$ cat config.mk
export PLATFORM = ihp-sg13g2
export DESIGN_NAME = uart_tx_module
export DESIGN_NICKNAME = d
export VERILOG_FILES = /design/src/rtl/uart_tx_module.sv
export SDC_FILE = /design/constraint.sdc
export NUM_CORES = 1
export LEC_CHECK = 0
export ABC_AREA = 0
export BUFFER_PORTS_ARGS = -buffer_cell sg13g2_buf_2
export CAP_MARGIN = 10
export CORE_MARGIN = 22
export CORE_UTILIZATION = 61
export CTS_CLUSTER_SIZE = 4
export DETAILED_ROUTE_END_ITERATION = 10
export PLACE_DENSITY = 0.86
export SETUP_SLACK_MARGIN = 0.1
export SLEW_MARGIN = 0
export SYNTH_ARGS = -nofsm -noshare
export SYNTH_HDL_FRONTEND = slang
export SYNTH_SLANG_ARGS = --single-unit
$ cat constraint.sdc
create_clock -name clk_i -period 3.9 [get_ports clk_i]
set_clock_uncertainty 0.15 [all_clocks]
set_input_delay 0.39 -clock clk_i [delete_from_list [all_inputs] [get_ports clk_i]]
set_output_delay 0.39 -clock clk_i [all_outputs]
set_load 0.02 [all_outputs]
$ cat src/rtl/uart_tx_module.sv
// UART transmit serializer.
// Sends start bit, 5..8 data bits LSB first, optional even parity and
// 1 / 1.5 / 2 stop bits. Bit timing is 16 baud_en_i ticks per bit.
//
// Ports:
//   clk_i          system clock (rising edge)
//   rst_i          synchronous active-low reset
//   baud_en_i      16x oversample tick
//   tx_en_i        transmitter enable; gates frame start only
//   tx_start_i     start request / FIFO-not-empty
//   tx_conf_i      [4:3] data length, [2:1] stop bits, [0] parity enable
//   tx_data_i      word to send
//   tx_fifo_en_i   data sourced from external TX FIFO
//   tx_done_o      one-cycle pulse after the frame ends
//   tx_busy_o      frame in progress
//   uart_tx_o      serial line, idle high
//   tx_fifo_pop_o  one-cycle FIFO pop strobe at frame start
module uart_tx_module #(
  parameter int unsigned MAX_UART_DATA_W = 8,
  parameter int unsigned DATA_COUNTER_W  = 3,
  parameter int unsigned STOP_CONF_W     = 2,
  parameter int unsigned DATA_CONF_W     = 2,
  parameter int unsigned SAMPLE_COUNT_W  = 4
) (
  input  logic                                 clk_i,
  input  logic                                 rst_i,
  input  logic                                 baud_en_i,
  input  logic                                 tx_en_i,
  input  logic                                 tx_start_i,
  input  logic [DATA_CONF_W+STOP_CONF_W:0]     tx_conf_i,
  input  logic [MAX_UART_DATA_W-1:0]           tx_data_i,
  input  logic                                 tx_fifo_en_i,
  output logic                                 tx_done_o,
  output logic                                 tx_busy_o,
  output logic                                 uart_tx_o,
  output logic                                 tx_fifo_pop_o
);

  localparam int unsigned CONF_W = DATA_CONF_W + STOP_CONF_W + 1;
  // One extra counter bit so the same counter can cover 2-bit stop periods.
  localparam int unsigned CNT_W  = SAMPLE_COUNT_W + 1;
  localparam int unsigned TICKS  = 1 << SAMPLE_COUNT_W;

  localparam logic [CNT_W-1:0] LAST_1BIT  = CNT_W'(TICKS - 1);
  localparam logic [CNT_W-1:0] LAST_15BIT = CNT_W'(TICKS + TICKS / 2 - 1);
  localparam logic [CNT_W-1:0] LAST_2BIT  = CNT_W'(2 * TICKS - 1);
  // Shortest frame's last bit index (5 data bits -> index 4).
  localparam logic [DATA_COUNTER_W-1:0] MIN_LAST =
    DATA_COUNTER_W'(MAX_UART_DATA_W - (1 << DATA_CONF_W));

  typedef enum logic [2:0] {
    IDLE,
    START,
    DATA,
    PARITY,
    STOP
  } state_t;

  state_t                      state_q, state_d;
  logic [MAX_UART_DATA_W-1:0]  data_q;
  logic [CONF_W-1:0]           conf_q;
  logic [CNT_W-1:0]            cnt_q;
  logic [DATA_COUNTER_W-1:0]   bit_idx_q;
  logic                        done_q;
  logic                        pop_q;

  logic [CNT_W-1:0]            cnt_last;
  logic                        tick_end;
  logic                        start_frame;
  logic                        frame_end;
  logic                        tx_line;
  logic [DATA_COUNTER_W-1:0]   last_idx;
  logic [DATA_COUNTER_W-1:0]   in_last;
  logic [MAX_UART_DATA_W-1:0]  in_mask;

  assign last_idx = MIN_LAST + DATA_COUNTER_W'(conf_q[CONF_W-1 -: DATA_CONF_W]);

  // Unused high data bits are cleared at latch time, so parity is simply
  // the XOR of the whole latched word.
  always_comb begin
    in_last = MIN_LAST + DATA_COUNTER_W'(tx_conf_i[CONF_W-1 -: DATA_CONF_W]);
    in_mask = '0;
    for (int unsigned i = 0; i < MAX_UART_DATA_W; i++) begin
      in_mask[i] = (i <= 32'(in_last));
    end
  end

  always_comb begin
    state_d     = state_q;
    start_frame = 1'b0;
    frame_end   = 1'b0;
    tx_line     = 1'b1;
    cnt_last    = LAST_1BIT;
    if (state_q == STOP) begin
      case (conf_q[STOP_CONF_W:1])
        STOP_CONF_W'(0): cnt_last = LAST_1BIT;
        STOP_CONF_W'(1): cnt_last = LAST_15BIT;
        default:         cnt_last = LAST_2BIT;
      endcase
    end
    tick_end = baud_en_i && (cnt_q == cnt_last);

    case (state_q)
      IDLE: begin
        if (tx_en_i && tx_start_i) begin
          state_d     = START;
          start_frame = 1'b1;
        end
      end
      START: begin
        tx_line = 1'b0;
        if (tick_end) state_d = DATA;
      end
      DATA: begin
        tx_line = data_q[bit_idx_q];
        if (tick_end && (bit_idx_q == last_idx)) begin
          state_d = conf_q[0] ? PARITY : STOP;
        end
      end
      PARITY: begin
        tx_line = ^data_q;
        if (tick_end) state_d = STOP;
      end
      STOP: begin
        if (tick_end) begin
          state_d   = IDLE;
          frame_end = 1'b1;
        end
      end
      default: state_d = IDLE;
    endcase
  end

  always_ff @(posedge clk_i) begin
    if (!rst_i) begin
      state_q   <= IDLE;
      data_q    <= '0;
      conf_q    <= '0;
      cnt_q     <= '0;
      bit_idx_q <= '0;
      done_q    <= 1'b0;
      pop_q     <= 1'b0;
    end else begin
      state_q <= state_d;
      done_q  <= frame_end;
      pop_q   <= start_frame && tx_fifo_en_i;
      if (start_frame) begin
        data_q    <= tx_data_i & in_mask;
        conf_q    <= tx_conf_i;
        cnt_q     <= '0;
        bit_idx_q <= '0;
      end else if ((state_q != IDLE) && baud_en_i) begin
        cnt_q <= tick_end ? '0 : cnt_q + CNT_W'(1);
        if ((state_q == DATA) && tick_end) begin
          bit_idx_q <= (bit_idx_q == last_idx) ? '0 : bit_idx_q + DATA_COUNTER_W'(1);
        end
      end
    end
  end

  assign tx_busy_o     = (state_q != IDLE);
  assign tx_done_o     = done_q;
  assign tx_fifo_pop_o = pop_q;
  assign uart_tx_o     = tx_line;

endmodule

==> results of run 1 <==
kinds of logic after synthesis:
| kind of cell | Yosys count | share of synthesized area, % |
|---|---|---|
| simple gates | 68 | 24.5 |
| compound gates | 31 | 11.2 |
| buf+inv | 27 | 7.69 |
| flops | 26 | 46.5 |
| xor+xnor | 12 | 6.36 |
| mux | 3 | 3.45 |
| other cells | 1 | 0.265 |
worst paths after layout:
path                                  start                  endpoint  slack (ps)
setup / recovery  bit_idx_q[0]$_SDFFE_PP0P_                 uart_tx_o        2220
hold / removal                 tx_fifo_en_i  tx_fifo_pop_o$_SDFF_PN0_         180
setup reg to reg    state_q[2]$_SDFFE_PN0P_    conf_q[2]$_SDFFE_PN0P_        2410
hold reg to reg      conf_q[4]$_SDFFE_PN0P_    conf_q[4]$_SDFFE_PN0P_         190
power by group:
part	internal, mW	switching [mW]
Clock	0.0273	0.0519
Combinational	0.0169	0.0202
Sequential	0.366	0.00494
routing by layer:
layer / wire [um] / GRT usage [%] / share of wire (%) / vias to the layer above
Metal5: 9 / 0 / 0.19 / -
Metal2: 2490 / 15.4 / 53 / 542
Metal3: 1900 / 8.07 / 40 / 54
Metal4: 327 / 0 / 6.9 / 2
Metal1: - / - / - / 676
flip-flops by register name (all words and copies together) (netlist names):
| name | flops |
|---|---|
| bit_idx_q | 3 |
| cnt_q | 5 |
| conf_q | 5 |
| data_q | 8 |
| state_q | 3 |
| tx_done_o | 1 |
| tx_fifo_pop_o | 1 |
through the flow:
stage / cells / hold WS (ps) / power [mW] / util [%]
floorplan: 193 / 137 / 0.401 / -
global placement: 214 / 159 / 0.413 / 71.4
detailed placement: 214 / 179 / 0.415 / 71.4
CTS: 221 / 173 / 0.491 / 72.7
global route: 221 / 150 / 0.505 / 72.7
finish: 221 / 183 / 0.488 / 72.7
cells in the mapped netlist, types with 2 or more instances:
| library cell | n |
|---|---|
| a21oi_1 | 5 |
| a22oi_1 | 13 |
| and2_1 | 8 |
| and3_1 | 5 |
| buf_1 | 2 |
| buf_2 | 3 |
| dfrbpq_1 | 26 |
| inv_1 | 20 |
| mux4_1 | 2 |
| nand2_1 | 11 |
| nand2b_1 | 7 |
| nand3_1 | 5 |
| nand3b_1 | 4 |
| nand4_1 | 4 |
| nor2_1 | 10 |
| nor2b_1 | 3 |
| o21ai_1 | 12 |
| or4_1 | 3 |
| or4_2 | 2 |
| xnor2_1 | 9 |
| xor2_1 | 3 |
worst register-to-register path: cells and delay by family, from the launching register on:
kind | cells | stage delay (ps)
buffers and inverters | 3 | 350
AO/OA/AOI/OAI | 1 | 130
AND/OR/NAND/NOR | 3 | 550
flip-flops | 1 | 190
area by class of cell:
class                   instances  area [um^2]
flip-flops and latches         26         1270
repair buffers                 28          243
tie cells                      26          189
clock buffers                   5         45.4
inverters                      20          109
multi-input cells             114         1250
fillers                       199         1170
clock inverters                 2         10.9
==> out/summary.json, run 1 <==
{
  "status": {"value": "complete, no violations"},
  "clkLatencyLatePin": {"value": 200, "unit": "ps"},
  "hold_path_class": {"value": "in2reg"},
  "syn_area": {"value": 2740, "unit": "um^2"},
  "clk_pin_slew": {"value": 70, "unit": "ps"},
  "detailedPlacementHpwl": {"value": 3890, "unit": "um"},
  "layout-drive-gt1-share": {"value": 14.0, "unit": "%"},
  "cts.htree.levels": {"value": 2},
  "tightest_slew": {"value": 325, "unit": "ps"},
  "via_count": {"value": 1274},
  "nNetsFinal": {"value": 240},
  "setup_repair_after_global_routing_missed_its_margin": {"value": "false"},
  "drv_slew": {"value": 0},
  "hold_violations": {"value": 0},
  "antenna_found_initial": {"value": 0},
  "route.antenna.remaining_nets": {"value": 0},
  "r2r_depth": {"value": 7},
  "postCtsSetupRepairBufs": {"value": 0},
  "mostFrequentLayoutCell": {"value": "buf_2"},
  "synth_area_leader_cell": {"value": "dfrbpq_1"},
  "detail_route.vias_per_cell": {"value": 5.76},
  "grt_pass1_vias": {"value": 1273},
  "worst_ep_required_time": {"value": 3360, "unit": "ps"},
  "drt-total-wl": {"value": 4720, "unit": "um"},
  "finalWeightedCongestion": {"value": 0.538},
  "initial_utilization": {"value": 63.9, "unit": "%"},
  "timing.fmax": {"value": 597, "unit": "MHz"},
  "setup.worst_path.start_class": {"value": "flip-flop"},
  "max_stage_delay": {"value": 320, "unit": "ps"},
  "synth_area_leaders": {"value": "dfrbpq_1 47%, a22oi_1 5.2%, xnor2_1 4.8%"},
  "post-route-min-period": {"value": 1680, "unit": "ps"},
  "wl_per_cell": {"value": 21.4, "unit": "um"},
  "critical_path.slowest_cell": {"value": "dfrbpq_1"},
  "critical_path_cell_count": {"value": 5},
  "cp_data_arrival_time": {"value": 1140, "unit": "ps"},
  "cts_root_buffer": {"value": "buf_2"},
  "dieArea": {"value": 12300, "unit": "um^2"},
  "hold-path-cell-count": {"value": 2},
  "ys_warn_count": {"value": 1},
  "post_dp_cell_area": {"value": 3060, "unit": "um^2"},
  "clockBufferDepth": {"value": 2},
  "mapped_avg_cell_area": {"value": 16.3, "unit": "um^2"},
  "remaining_design_rule_violation_count": {"value": 0},
  "port_buffers": {"value": 22},
  "hold_buffers": {"value": 0},
  "total_number_of_tap_cells": {"value": 0},
  "ws_path_type": {"value": "reg2out"},
  "post_cts_resized": {"value": 0},
  "cts_tree": {"value": "done"},
  "placeableCoreArea": {"value": 4290, "unit": "um^2"},
  "cp_top_family": {"value": "flip-flops"},
  "grt_first_pass_wirelength": {"value": 7730, "unit": "um"},
  "finalWorstSetupSlack": {"value": 2220, "unit": "ps"},
  "slew-limit-headroom": {"value": 87.0, "unit": "%"},
  "fanout_violations": {"value": 0},
  "insertedDiodeCount": {"value": 0},
  "cts_inserted_buffers": {"value": 5},
  "grt_use_total": {"value": 5.64, "unit": "%"},
  "timing.final.crit_share": {"value": 43.0, "unit": "%"},
  "synth_seq_cells": {"value": 26},
  "dominantRegCellSynth": {"value": "dfrbpq_1"},
  "maximum_number_of_pins_on_one_net_before_global_route_repair": {"value": 9},
  "setup_total_negative_slack": {"value": 0, "unit": "ps"},
  "maxCapViolations": {"value": 0},
  "die_y": {"value": 111, "unit": "um"},
  "synth.yosys.seq_area_share": {"value": 46.5, "unit": "%"},
  "synth_top_area_share": {"value": 46.5, "unit": "%"},
  "synthToLayoutAreaGrowth": {"value": 13.9, "unit": "%"},
  "cellPowerDensity": {"value": 156, "unit": "nW/um^2"},
  "critical_path.n_buffers_inverters": {"value": 1},
  "synthesis.instances": {"value": 168},
  "drtIter0Drc": {"value": 67},
  "final_cell_area": {"value": 3120, "unit": "um^2"},
  "total_leakage_power": {"value": 86.9, "unit": "nW"},
  "timing.critical_path.fanout_max": {"value": 7},
  "setup-violations-final": {"value": 0},
  "cp_cell_sequence": {"value": "mux4_1 -> nand2b_1 -> o21ai_1 -> a22oi_1 -> buf_2"},
  "dpl_worst_slack": {"value": 2440, "unit": "ps"},
  "ir_worst_vdd": {"value": 2.39, "unit": "mV"},
  "mostFrequentLayoutCells": {"value": "27 x buf_2, 26 x dfrbpq_1, 26 x tiehi"},
  "synthDistinctLibCells": {"value": 32},
  "fp.dieW": {"value": 111, "unit": "um"},
  "endpoint_kind": {"value": "output port"},
  "boundaryPins": {"value": 23},
  "cts_sinks": {"value": 26},
  "drt-pass1-iter-count": {"value": 4},
  "grt_overflow": {"value": 0},
  "floorplan.rows": {"value": 17}
}
Power figures use the tool's default switching activity.
==> run 2: changes to the inputs <==
- ABC_AREA: 0 -> 1
- CORE_UTILIZATION: 61 -> 57
- PLACE_DENSITY: 0.86 -> 0.81
- clock period: 3.9 -> 1.7 ns (I/O delays scaled with it)
==> run 2 against run 1 <==
Count of clock-buffer cells in the layout stayed put. Via count grew 2.7%. Sequential power up 140%. Routed wire length increased by 0.70%. Critical endpoint is now data_q[7]$_SDFFE_PN0P_.
==> out/summary.json, run 2 <==
{
  "biggestRegsByFlops": {"value": "data_q x8, cnt_q x5, conf_q x5"},
  "largest_register": {"value": "data_q"},
  "route.antenna.remaining_nets": {"value": 0},
  "synth_compound_gate_area_share": {"value": 10.4, "unit": "%"},
  "remaining_design_rule_violation_count": {"value": 0},
  "grt_first_pass_wirelength": {"value": 7610, "unit": "um"},
  "timing.fmax": {"value": 695, "unit": "MHz"},
  "clockBufferDepth": {"value": 2},
  "synth_area_leaders": {"value": "dfrbpq_1 47%, nand2_1 7.3%, o21ai_1 7.1%"},
  "synth-simple-area-share": {"value": 28.0, "unit": "%"},
  "tightest_slew": {"value": 273, "unit": "ps"},
  "fanout_violations": {"value": 0},
  "setup_total_negative_slack": {"value": 0, "unit": "ps"},
  "postCtsSetupRepairBufs": {"value": 0},
  "mostFrequentLayoutCells": {"value": "28 x inv_1, 27 x nand2_1, 27 x buf_2"},
  "cts_sinks": {"value": 26},
  "cts_tree": {"value": "done"},
  "status": {"value": "complete, no violations"},
  "boundaryPins": {"value": 23},
  "detail_route.vias_per_cell": {"value": 5.07},
  "detailedPlacementHpwl": {"value": 3550, "unit": "um"},
  "worst_ep_required_time": {"value": 1650, "unit": "ps"},
  "setup_repair_after_global_routing_missed_its_margin": {"value": "false"},
  "ws_path_type": {"value": "reg2reg"},
  "utilization": {"value": 72.1, "unit": "%"},
  "synthDistinctLibCells": {"value": 27},
  "synth.yosys.seq_area_share": {"value": 47.3, "unit": "%"},
  "mostFrequentLayoutCell": {"value": "inv_1"},
  "fraction_of_synthesized_cell_area_in_xor_and_xnor_cells": {"value": 6.47, "unit": "%"},
  "number_of_flip_flops_in_the_largest_register": {"value": 8},
  "port_buffers": {"value": 22},
  "critPathCapture": {"value": "data_q[7]$_SDFFE_PN0P_"},
  "r2r_depth": {"value": 8},
  "rr_startpoint": {"value": "state_q[0]$_SDFFE_PN0P_"},
  "floorplan.rows": {"value": 18},
  "synth_top_area_share": {"value": 47.3, "unit": "%"},
  "timing.critical_path.fanout_max": {"value": 8},
  "via_count": {"value": 1308},
  "wl_per_cell": {"value": 18.4, "unit": "um"},
  "total_number_of_tap_cells": {"value": 0},
  "setup-violations-final": {"value": 0},
  "synthMuxAreaShare": {"value": 0, "unit": "%"},
  "dominantRegCellSynth": {"value": "dfrbpq_1"},
  "synth_comb_area_leader": {"value": "simple AND/OR/NAND/NOR gates"},
  "mapped_avg_cell_area": {"value": 14.3, "unit": "um^2"},
  "multi_input_gate_area": {"value": 1210, "unit": "um^2"},
  "clk_pin_slew": {"value": 80, "unit": "ps"},
  "total_leakage_power": {"value": 103, "unit": "nW"},
  "cp_data_arrival_time": {"value": 1390, "unit": "ps"},
  "critical_path.startpoint": {"value": "state_q[0]$_SDFFE_PN0P_"},
  "nFillCells": {"value": 214},
  "hold_path_class": {"value": "in2reg"},
  "synthesis.instances": {"value": 188},
  "most_used_standard_cell_by_instance_count_after_synthesis": {"value": "nand2_1"},
  "ys_warn_count": {"value": 1},
  "grt_overflow": {"value": 0},
  "timing.rr.end": {"value": "data_q[7]$_SDFFE_PN0P_"},
  "maxCapViolations": {"value": 0},
  "cts.htree.levels": {"value": 2},
  "timing.final.crit_share": {"value": 84.6, "unit": "%"},
  "yosys-top-cells-count": {"value": "27 x nand2_1, 26 x dfrbpq_1, 26 x inv_1"},
  "antenna_found_initial": {"value": 0},
  "fp.dieW": {"value": 113, "unit": "um"},
  "layout-drive-gt1-share": {"value": 16.3, "unit": "%"},
  "nNetsFinal": {"value": 277},
  "endpoint_kind": {"value": "flip-flop"},
  "die_y": {"value": 113, "unit": "um"},
  "register_area": {"value": 1280, "unit": "um^2"},
  "grt_use_total": {"value": 5.60, "unit": "%"},
  "finalWeightedCongestion": {"value": 0.523},
  "drtIter0Drc": {"value": 66},
  "setup.worst_path.start_class": {"value": "flip-flop"},
  "cts_inserted_buffers": {"value": 5},
  "synthToLayoutAreaGrowth": {"value": 25.0, "unit": "%"},
  "r2r_setup_slack": {"value": 260, "unit": "ps"},
  "ir_worst_vdd": {"value": 5.30, "unit": "mV"},
  "grt_pass1_vias": {"value": 1346},
  "clkLatencyLatePin": {"value": 210, "unit": "ps"},
  "power.total": {"value": 1.32, "unit": "mW"},
  "post-route-min-period": {"value": 1440, "unit": "ps"},
  "dieArea": {"value": 12700, "unit": "um^2"},
  "synth_area_leader_cell": {"value": "dfrbpq_1"},
  "drt-total-wl": {"value": 4760, "unit": "um"},
  "insertedDiodeCount": {"value": 0},
  "hold_violations": {"value": 0},
  "cellPowerDensity": {"value": 391, "unit": "nW/um^2"},
  "drt-pass1-iter-count": {"value": 4},
  "initial_utilization": {"value": 57.7, "unit": "%"},
  "maximum_number_of_pins_on_one_net_before_global_route_repair": {"value": 9},
  "slew-limit-headroom": {"value": 89.1, "unit": "%"},
  "placeableCoreArea": {"value": 4670, "unit": "um^2"},
  "syn_area": {"value": 2690, "unit": "um^2"},
  "synth_seq_cells": {"value": 26},
  "drv_slew": {"value": 0},
  "cts_root_buffer": {"value": "buf_2"}
}
## run 2: cell count changes after synthesis, moves of 4 or more
| cell | before | now |
|---|---|---|
| a22oi_1 | 13 | 0 |
| o21ai_1 | 12 | 21 |
| and3_1 | 5 | 1 |
| a21oi_1 | 5 | 10 |
| nor2_1 | 10 | 14 |
| nand3b_1 | 4 | 0 |
| and2_1 | 8 | 3 |
| inv_1 | 20 | 26 |
| nand3_1 | 5 | 14 |
| nand2_1 | 11 | 27 |
| nand2_2 | 0 | 5 |
## run 2: worst max-delay path, stage by stage, from the launching register on
cell,delay (ps)
dfrbpq_1,270
nor2_2,90
inv_2,50
nor2_2,110
and3_2,200
nor2_2,70
inv_1,90
buf_1,200
o21ai_1,100
## run 2: repair_timing
action                     CTS  global route
hold buffers                15             0
hold endpoints to repair    17             0
resized for setup            0             1
setup endpoints to repair    0             1
## run 2: metal layers
metal   track usage [%]  up-vias  routed length (um)
Metal1                -      732                   -
Metal2             14.5      541                2640
Metal3             8.65       35                1970
Metal4           0.0776        0                 147
Metal5                0        -                   0
## run 2: where the power goes
| group | total (mW) | internal (mW) | switching, mW |
|---|---|---|---|
| Clock | 0.192 | 0.0628 | 0.129 |
| Sequential | 0.896 | 0.871 | 0.0252 |
| Combinational | 0.229 | 0.102 | 0.127 |
| Total | 1.32 | 1.04 | 0.282 |
## run 2: worst min path at each step
stage,end,startpoint,slack (ps),cells past startpoint
after detailed placement,conf_q[3]$_SDFFE_PN0P_,conf_q[3]$_SDFFE_PN0P_,140,2
after global routing,conf_q[2]$_SDFFE_PN0P_,tx_en_i,120,4
after floorplan,state_q[0]$_SDFFE_PN0P_,rst_i,110,2
after CTS,cnt_q[3]$_SDFFE_PP0P_,baud_en_i,110,4
final,cnt_q[3]$_SDFFE_PP0P_,baud_en_i,110,4
after global placement,conf_q[3]$_SDFFE_PN0P_,conf_q[3]$_SDFFE_PN0P_,140,2
## run 2: per-stage QoR
stage | hold slack [ps] | instance area [um^2] | setup WS [ps] | std cells
after global placement | 139 | 3060 | 316 | 236
after floorplan | 106 | 2870 | 536 | 213
after global routing | 119 | 3370 | 132 | 258
after detailed placement | 144 | 3060 | 278 | 236
after CTS | 112 | 3360 | 229 | 258
final | 114 | 3370 | 262 | 258
## run 2: layout make-up
type / instances / area share [%]
inverters: 29 / 5.07
clock buffers: 5 / 1.35
multi-input cells: 130 / 35.9
flip-flops and latches: 26 / 37.9
tie cells: 26 / 5.61
repair buffers: 40 / 13.9
clock inverters: 2 / 0.323
## run 2: cell families (layout without fill, tap and decap cells)
group / count (synthesis) / in the layout
buffers and inverters: 31 / 76
flip-flops: 26 / 26
other: 1 / 26
AND/OR/NAND/NOR: 87 / 87
AO/OA/AOI/OAI: 31 / 31
XOR/XNOR: 12 / 12
==> run 3: changes to the inputs <==
- CORE_UTILIZATION: 57 -> 51
- PLACE_DENSITY: 0.81 -> 0.77
- clock period: 1.7 -> 1.3 ns (I/O delays scaled with it)
==> run 3 against run 2 <==
Non-clock buffer count is 28 higher. Via count increased by 13%. Worst setup slack got worse by 250 ps. Count of clock-buffer cells in the layout unchanged. Sequential share of layout area down 2.7 points. Highest routed layer unchanged. Sequential power increased by 32%. Final area grew 8.9%. Critical path depth grew 3. Clock power rose by 65%. Worst hold slack got worse by 23 ps. Die area is 7.1% higher.
==> out/summary.json, run 3 (synthesis results as in run 2) <==
{
  "detail_route.vias_per_cell": {"value": 5.15},
  "die_y": {"value": 117, "unit": "um"},
  "busiest_layer_in_global_routing": {"value": "Metal2"},
  "drtIter0Drc": {"value": 62},
  "clock_power_share": {"value": 17.0, "unit": "%"},
  "global_routing_metal3_resource_utilization": {"value": 8.20, "unit": "%"},
  "final_cell_area": {"value": 3670, "unit": "um^2"},
  "drv_slew": {"value": 0},
  "clockBufferDepth": {"value": 2},
  "wl_per_cell": {"value": 18.1, "unit": "um"},
  "stdcell_count": {"value": 286},
  "hold-path-cell-count": {"value": 5},
  "cp_top_family": {"value": "simple AND/OR/NAND/NOR gates"},
  "switching_part_of_the_total_power": {"value": 21.4, "unit": "%"},
  "insertedDiodeCount": {"value": 0},
  "rr_startpoint": {"value": "state_q[2]$_SDFFE_PN0P_"},
  "utilization": {"value": 70.4, "unit": "%"},
  "placeableCoreArea": {"value": 5210, "unit": "um^2"},
  "finalWeightedCongestion": {"value": 0.490},
  "cellPowerDensity": {"value": 507, "unit": "nW/um^2"},
  "register_area": {"value": 1290, "unit": "um^2"},
  "cp_cell_sequence": {"value": "inv_4 -> nor3_2 -> buf_1 -> nand2_1 -> nand2_1 -> nand2_1 -> nor2b_2 -> nand2_2 -> nand2_2 -> nand2_2 -> nor2b_2"},
  "r2r_setup_slack": {"value": 9, "unit": "ps"},
  "grt_overflow": {"value": 0},
  "status": {"value": "complete, no violations"},
  "cts.htree.levels": {"value": 2},
  "timing.rr.end": {"value": "state_q[0]$_SDFFE_PN0P_"},
  "via_count": {"value": 1474},
  "r2r_depth": {"value": 11},
  "clk_pin_slew": {"value": 50, "unit": "ps"},
  "setup_total_negative_slack": {"value": 0, "unit": "ps"},
  "maximum_number_of_pins_on_one_net_before_global_route_repair": {"value": 9},
  "setup_repair_after_global_routing_missed_its_margin": {"value": "true"},
  "fp.dieW": {"value": 117, "unit": "um"},
  "biggestRegsByFlops": {"value": "data_q x8, cnt_q x5, conf_q x5"},
  "global_route.usage.metal4": {"value": 0.105, "unit": "%"},
  "hold_end": {"value": "cnt_q[0]$_SDFFE_PP0P_"},
  "dieArea": {"value": 13600, "unit": "um^2"},
  "grt_first_pass_wirelength": {"value": 8320, "unit": "um"},
  "antenna_found_initial": {"value": 0},
  "route.antenna.remaining_nets": {"value": 0},
  "drt-total-wl": {"value": 5170, "unit": "um"},
  "port_buffers": {"value": 22},
  "clkLatencyLatePin": {"value": 190, "unit": "ps"},
  "synthToLayoutAreaGrowth": {"value": 36.1, "unit": "%"},
  "number_of_cells_in_the_design_after_placement": {"value": 246},
  "cp_data_arrival_time": {"value": 1220, "unit": "ps"},
  "min_from": {"value": "baud_en_i"},
  "hold_path_class": {"value": "in2reg"},
  "post-route-min-period": {"value": 1290, "unit": "ps"},
  "mostFrequentLayoutCells": {"value": "27 x inv_1, 27 x buf_1, 26 x tiehi"},
  "remaining_design_rule_violation_count": {"value": 0},
  "maxCapViolations": {"value": 0},
  "netSwitchingPower": {"value": 397, "unit": "uW"},
  "total_number_of_tap_cells": {"value": 0},
  "max_stage_delay": {"value": 210, "unit": "ps"},
  "cts_inserted_buffers": {"value": 5},
  "setup.worst_path.start_class": {"value": "flip-flop"},
  "drt-pass1-iter-count": {"value": 4},
  "power.share.sequential": {"value": 63.4, "unit": "%"},
  "tightest_slew": {"value": 207, "unit": "ps"},
  "timing.final.crit_share": {"value": 99.3, "unit": "%"},
  "cts_root_buffer": {"value": "buf_4"},
  "layout-drive-gt1-share": {"value": 21.7, "unit": "%"},
  "total_leakage_power": {"value": 120, "unit": "nW"},
  "comb_power_share": {"value": 19.6, "unit": "%"},
  "multi_input_gate_area": {"value": 1250, "unit": "um^2"},
  "timing.fmax": {"value": 775, "unit": "MHz"},
  "boundaryPins": {"value": 23},
  "initial_utilization": {"value": 51.7, "unit": "%"},
  "setup-violations-final": {"value": 0},
  "timing.critical_path.fanout_max": {"value": 5},
  "hold_violations": {"value": 0},
  "ir_worst_vdd": {"value": 4.34, "unit": "mV"},
  "fanout_violations": {"value": 0},
  "cts_sinks": {"value": 26},
  "ws_path_type": {"value": "reg2reg"},
  "critical_path.slowest_cell": {"value": "dfrbpq_2"},
  "cts_tree": {"value": "done"},
  "floorplan.rows": {"value": 19},
  "nFillCells": {"value": 245},
  "worst_ep_required_time": {"value": 1230, "unit": "ps"},
  "endpoint_kind": {"value": "flip-flop"},
  "grtUsagemetal2": {"value": 14.0, "unit": "%"},
  "nNetsFinal": {"value": 305},
  "number_of_flip_flops_in_the_largest_register": {"value": 8},
  "detailedPlacementHpwl": {"value": 3810, "unit": "um"},
  "slew-limit-headroom": {"value": 91.8, "unit": "%"},
  "post_dp_cell_area": {"value": 3140, "unit": "um^2"},
  "internal-power": {"value": 1.46, "unit": "mW"},
  "critical_path.n_buffers_inverters": {"value": 2},
  "largest_register": {"value": "data_q"},
  "grt_use_total": {"value": 5.38, "unit": "%"},
  "critical_path_cell_count": {"value": 11},
  "grt_pass1_vias": {"value": 1463}
}
-- run 3: worst max path at each step --
stage	from	end	slack, ps
6_report	state_q[2]$_SDFFE_PN0P_	state_q[0]$_SDFFE_PN0P_	9
5_1_grt	bit_idx_q[2]$_SDFFE_PP0P_	uart_tx_o	-70
4_1_cts	data_q[3]$_SDFFE_PN0P_	uart_tx_o	20
3_5_place_dp	state_q[2]$_SDFFE_PN0P_	state_q[0]$_SDFFE_PN0P_	2
3_3_place_gp	state_q[2]$_SDFFE_PN0P_	state_q[0]$_SDFFE_PN0P_	2
2_1_floorplan	state_q[2]$_SDFFE_PN0P_	state_q[2]$_SDFFE_PN0P_	140
-- run 3: tightest hold or removal path: cells and delay by family --
kind                   cells  cell delay (ps)
buffers and inverters      2              120
and+or+nand+nor            3              160
-- run 3: power by group through the flow --
stage | registers (mW) | logic (mW) | clock network, mW
finish | 1.18 | 0.365 | 0.316
global route | 1.18 | 0.398 | 0.348
CTS | 1.18 | 0.331 | 0.324
detailed placement | 1.19 | 0.292 | 0
global placement | 1.19 | 0.289 | 0
floorplan | 1.19 | 0.199 | 0
-- run 3: what timing repair did --
action                                  CTS  global route
endpoints found under the setup margin   21            27
pin swaps                                 6             9
endpoints found under the hold margin    17             0
resized for setup                        12             8
cloned                                    0             0
setup buffers                            11             7
hold buffers                             15             0
-- run 3: layout make-up --
type	instances	area share, %
Sequential cell	26	35.1
Multi-Input combinational cell	130	34.0
Timing Repair Buffer	68	18.6
Tie cell	26	5.15
Inverter	29	4.80
Clock buffer	5	1.98
Clock inverter	2	0.297
-- run 3: metal layers --
layer   vias up  wire length (um)
Metal1      791                 -
Metal2      636              2840
Metal3       47              2100
Metal4        0               228
Metal5        -                 0
-- run 3: per-stage QoR --
stage	hold WS [ps]	setup slack, ps	power, mW
after CTS	99.1	17.7	1.83
final	90.9	9.47	1.86
after global placement	134	1.61	1.48
after global routing	124	-72.4	1.93
after detailed placement	135	2.16	1.48
after floorplan	65.8	136	1.39
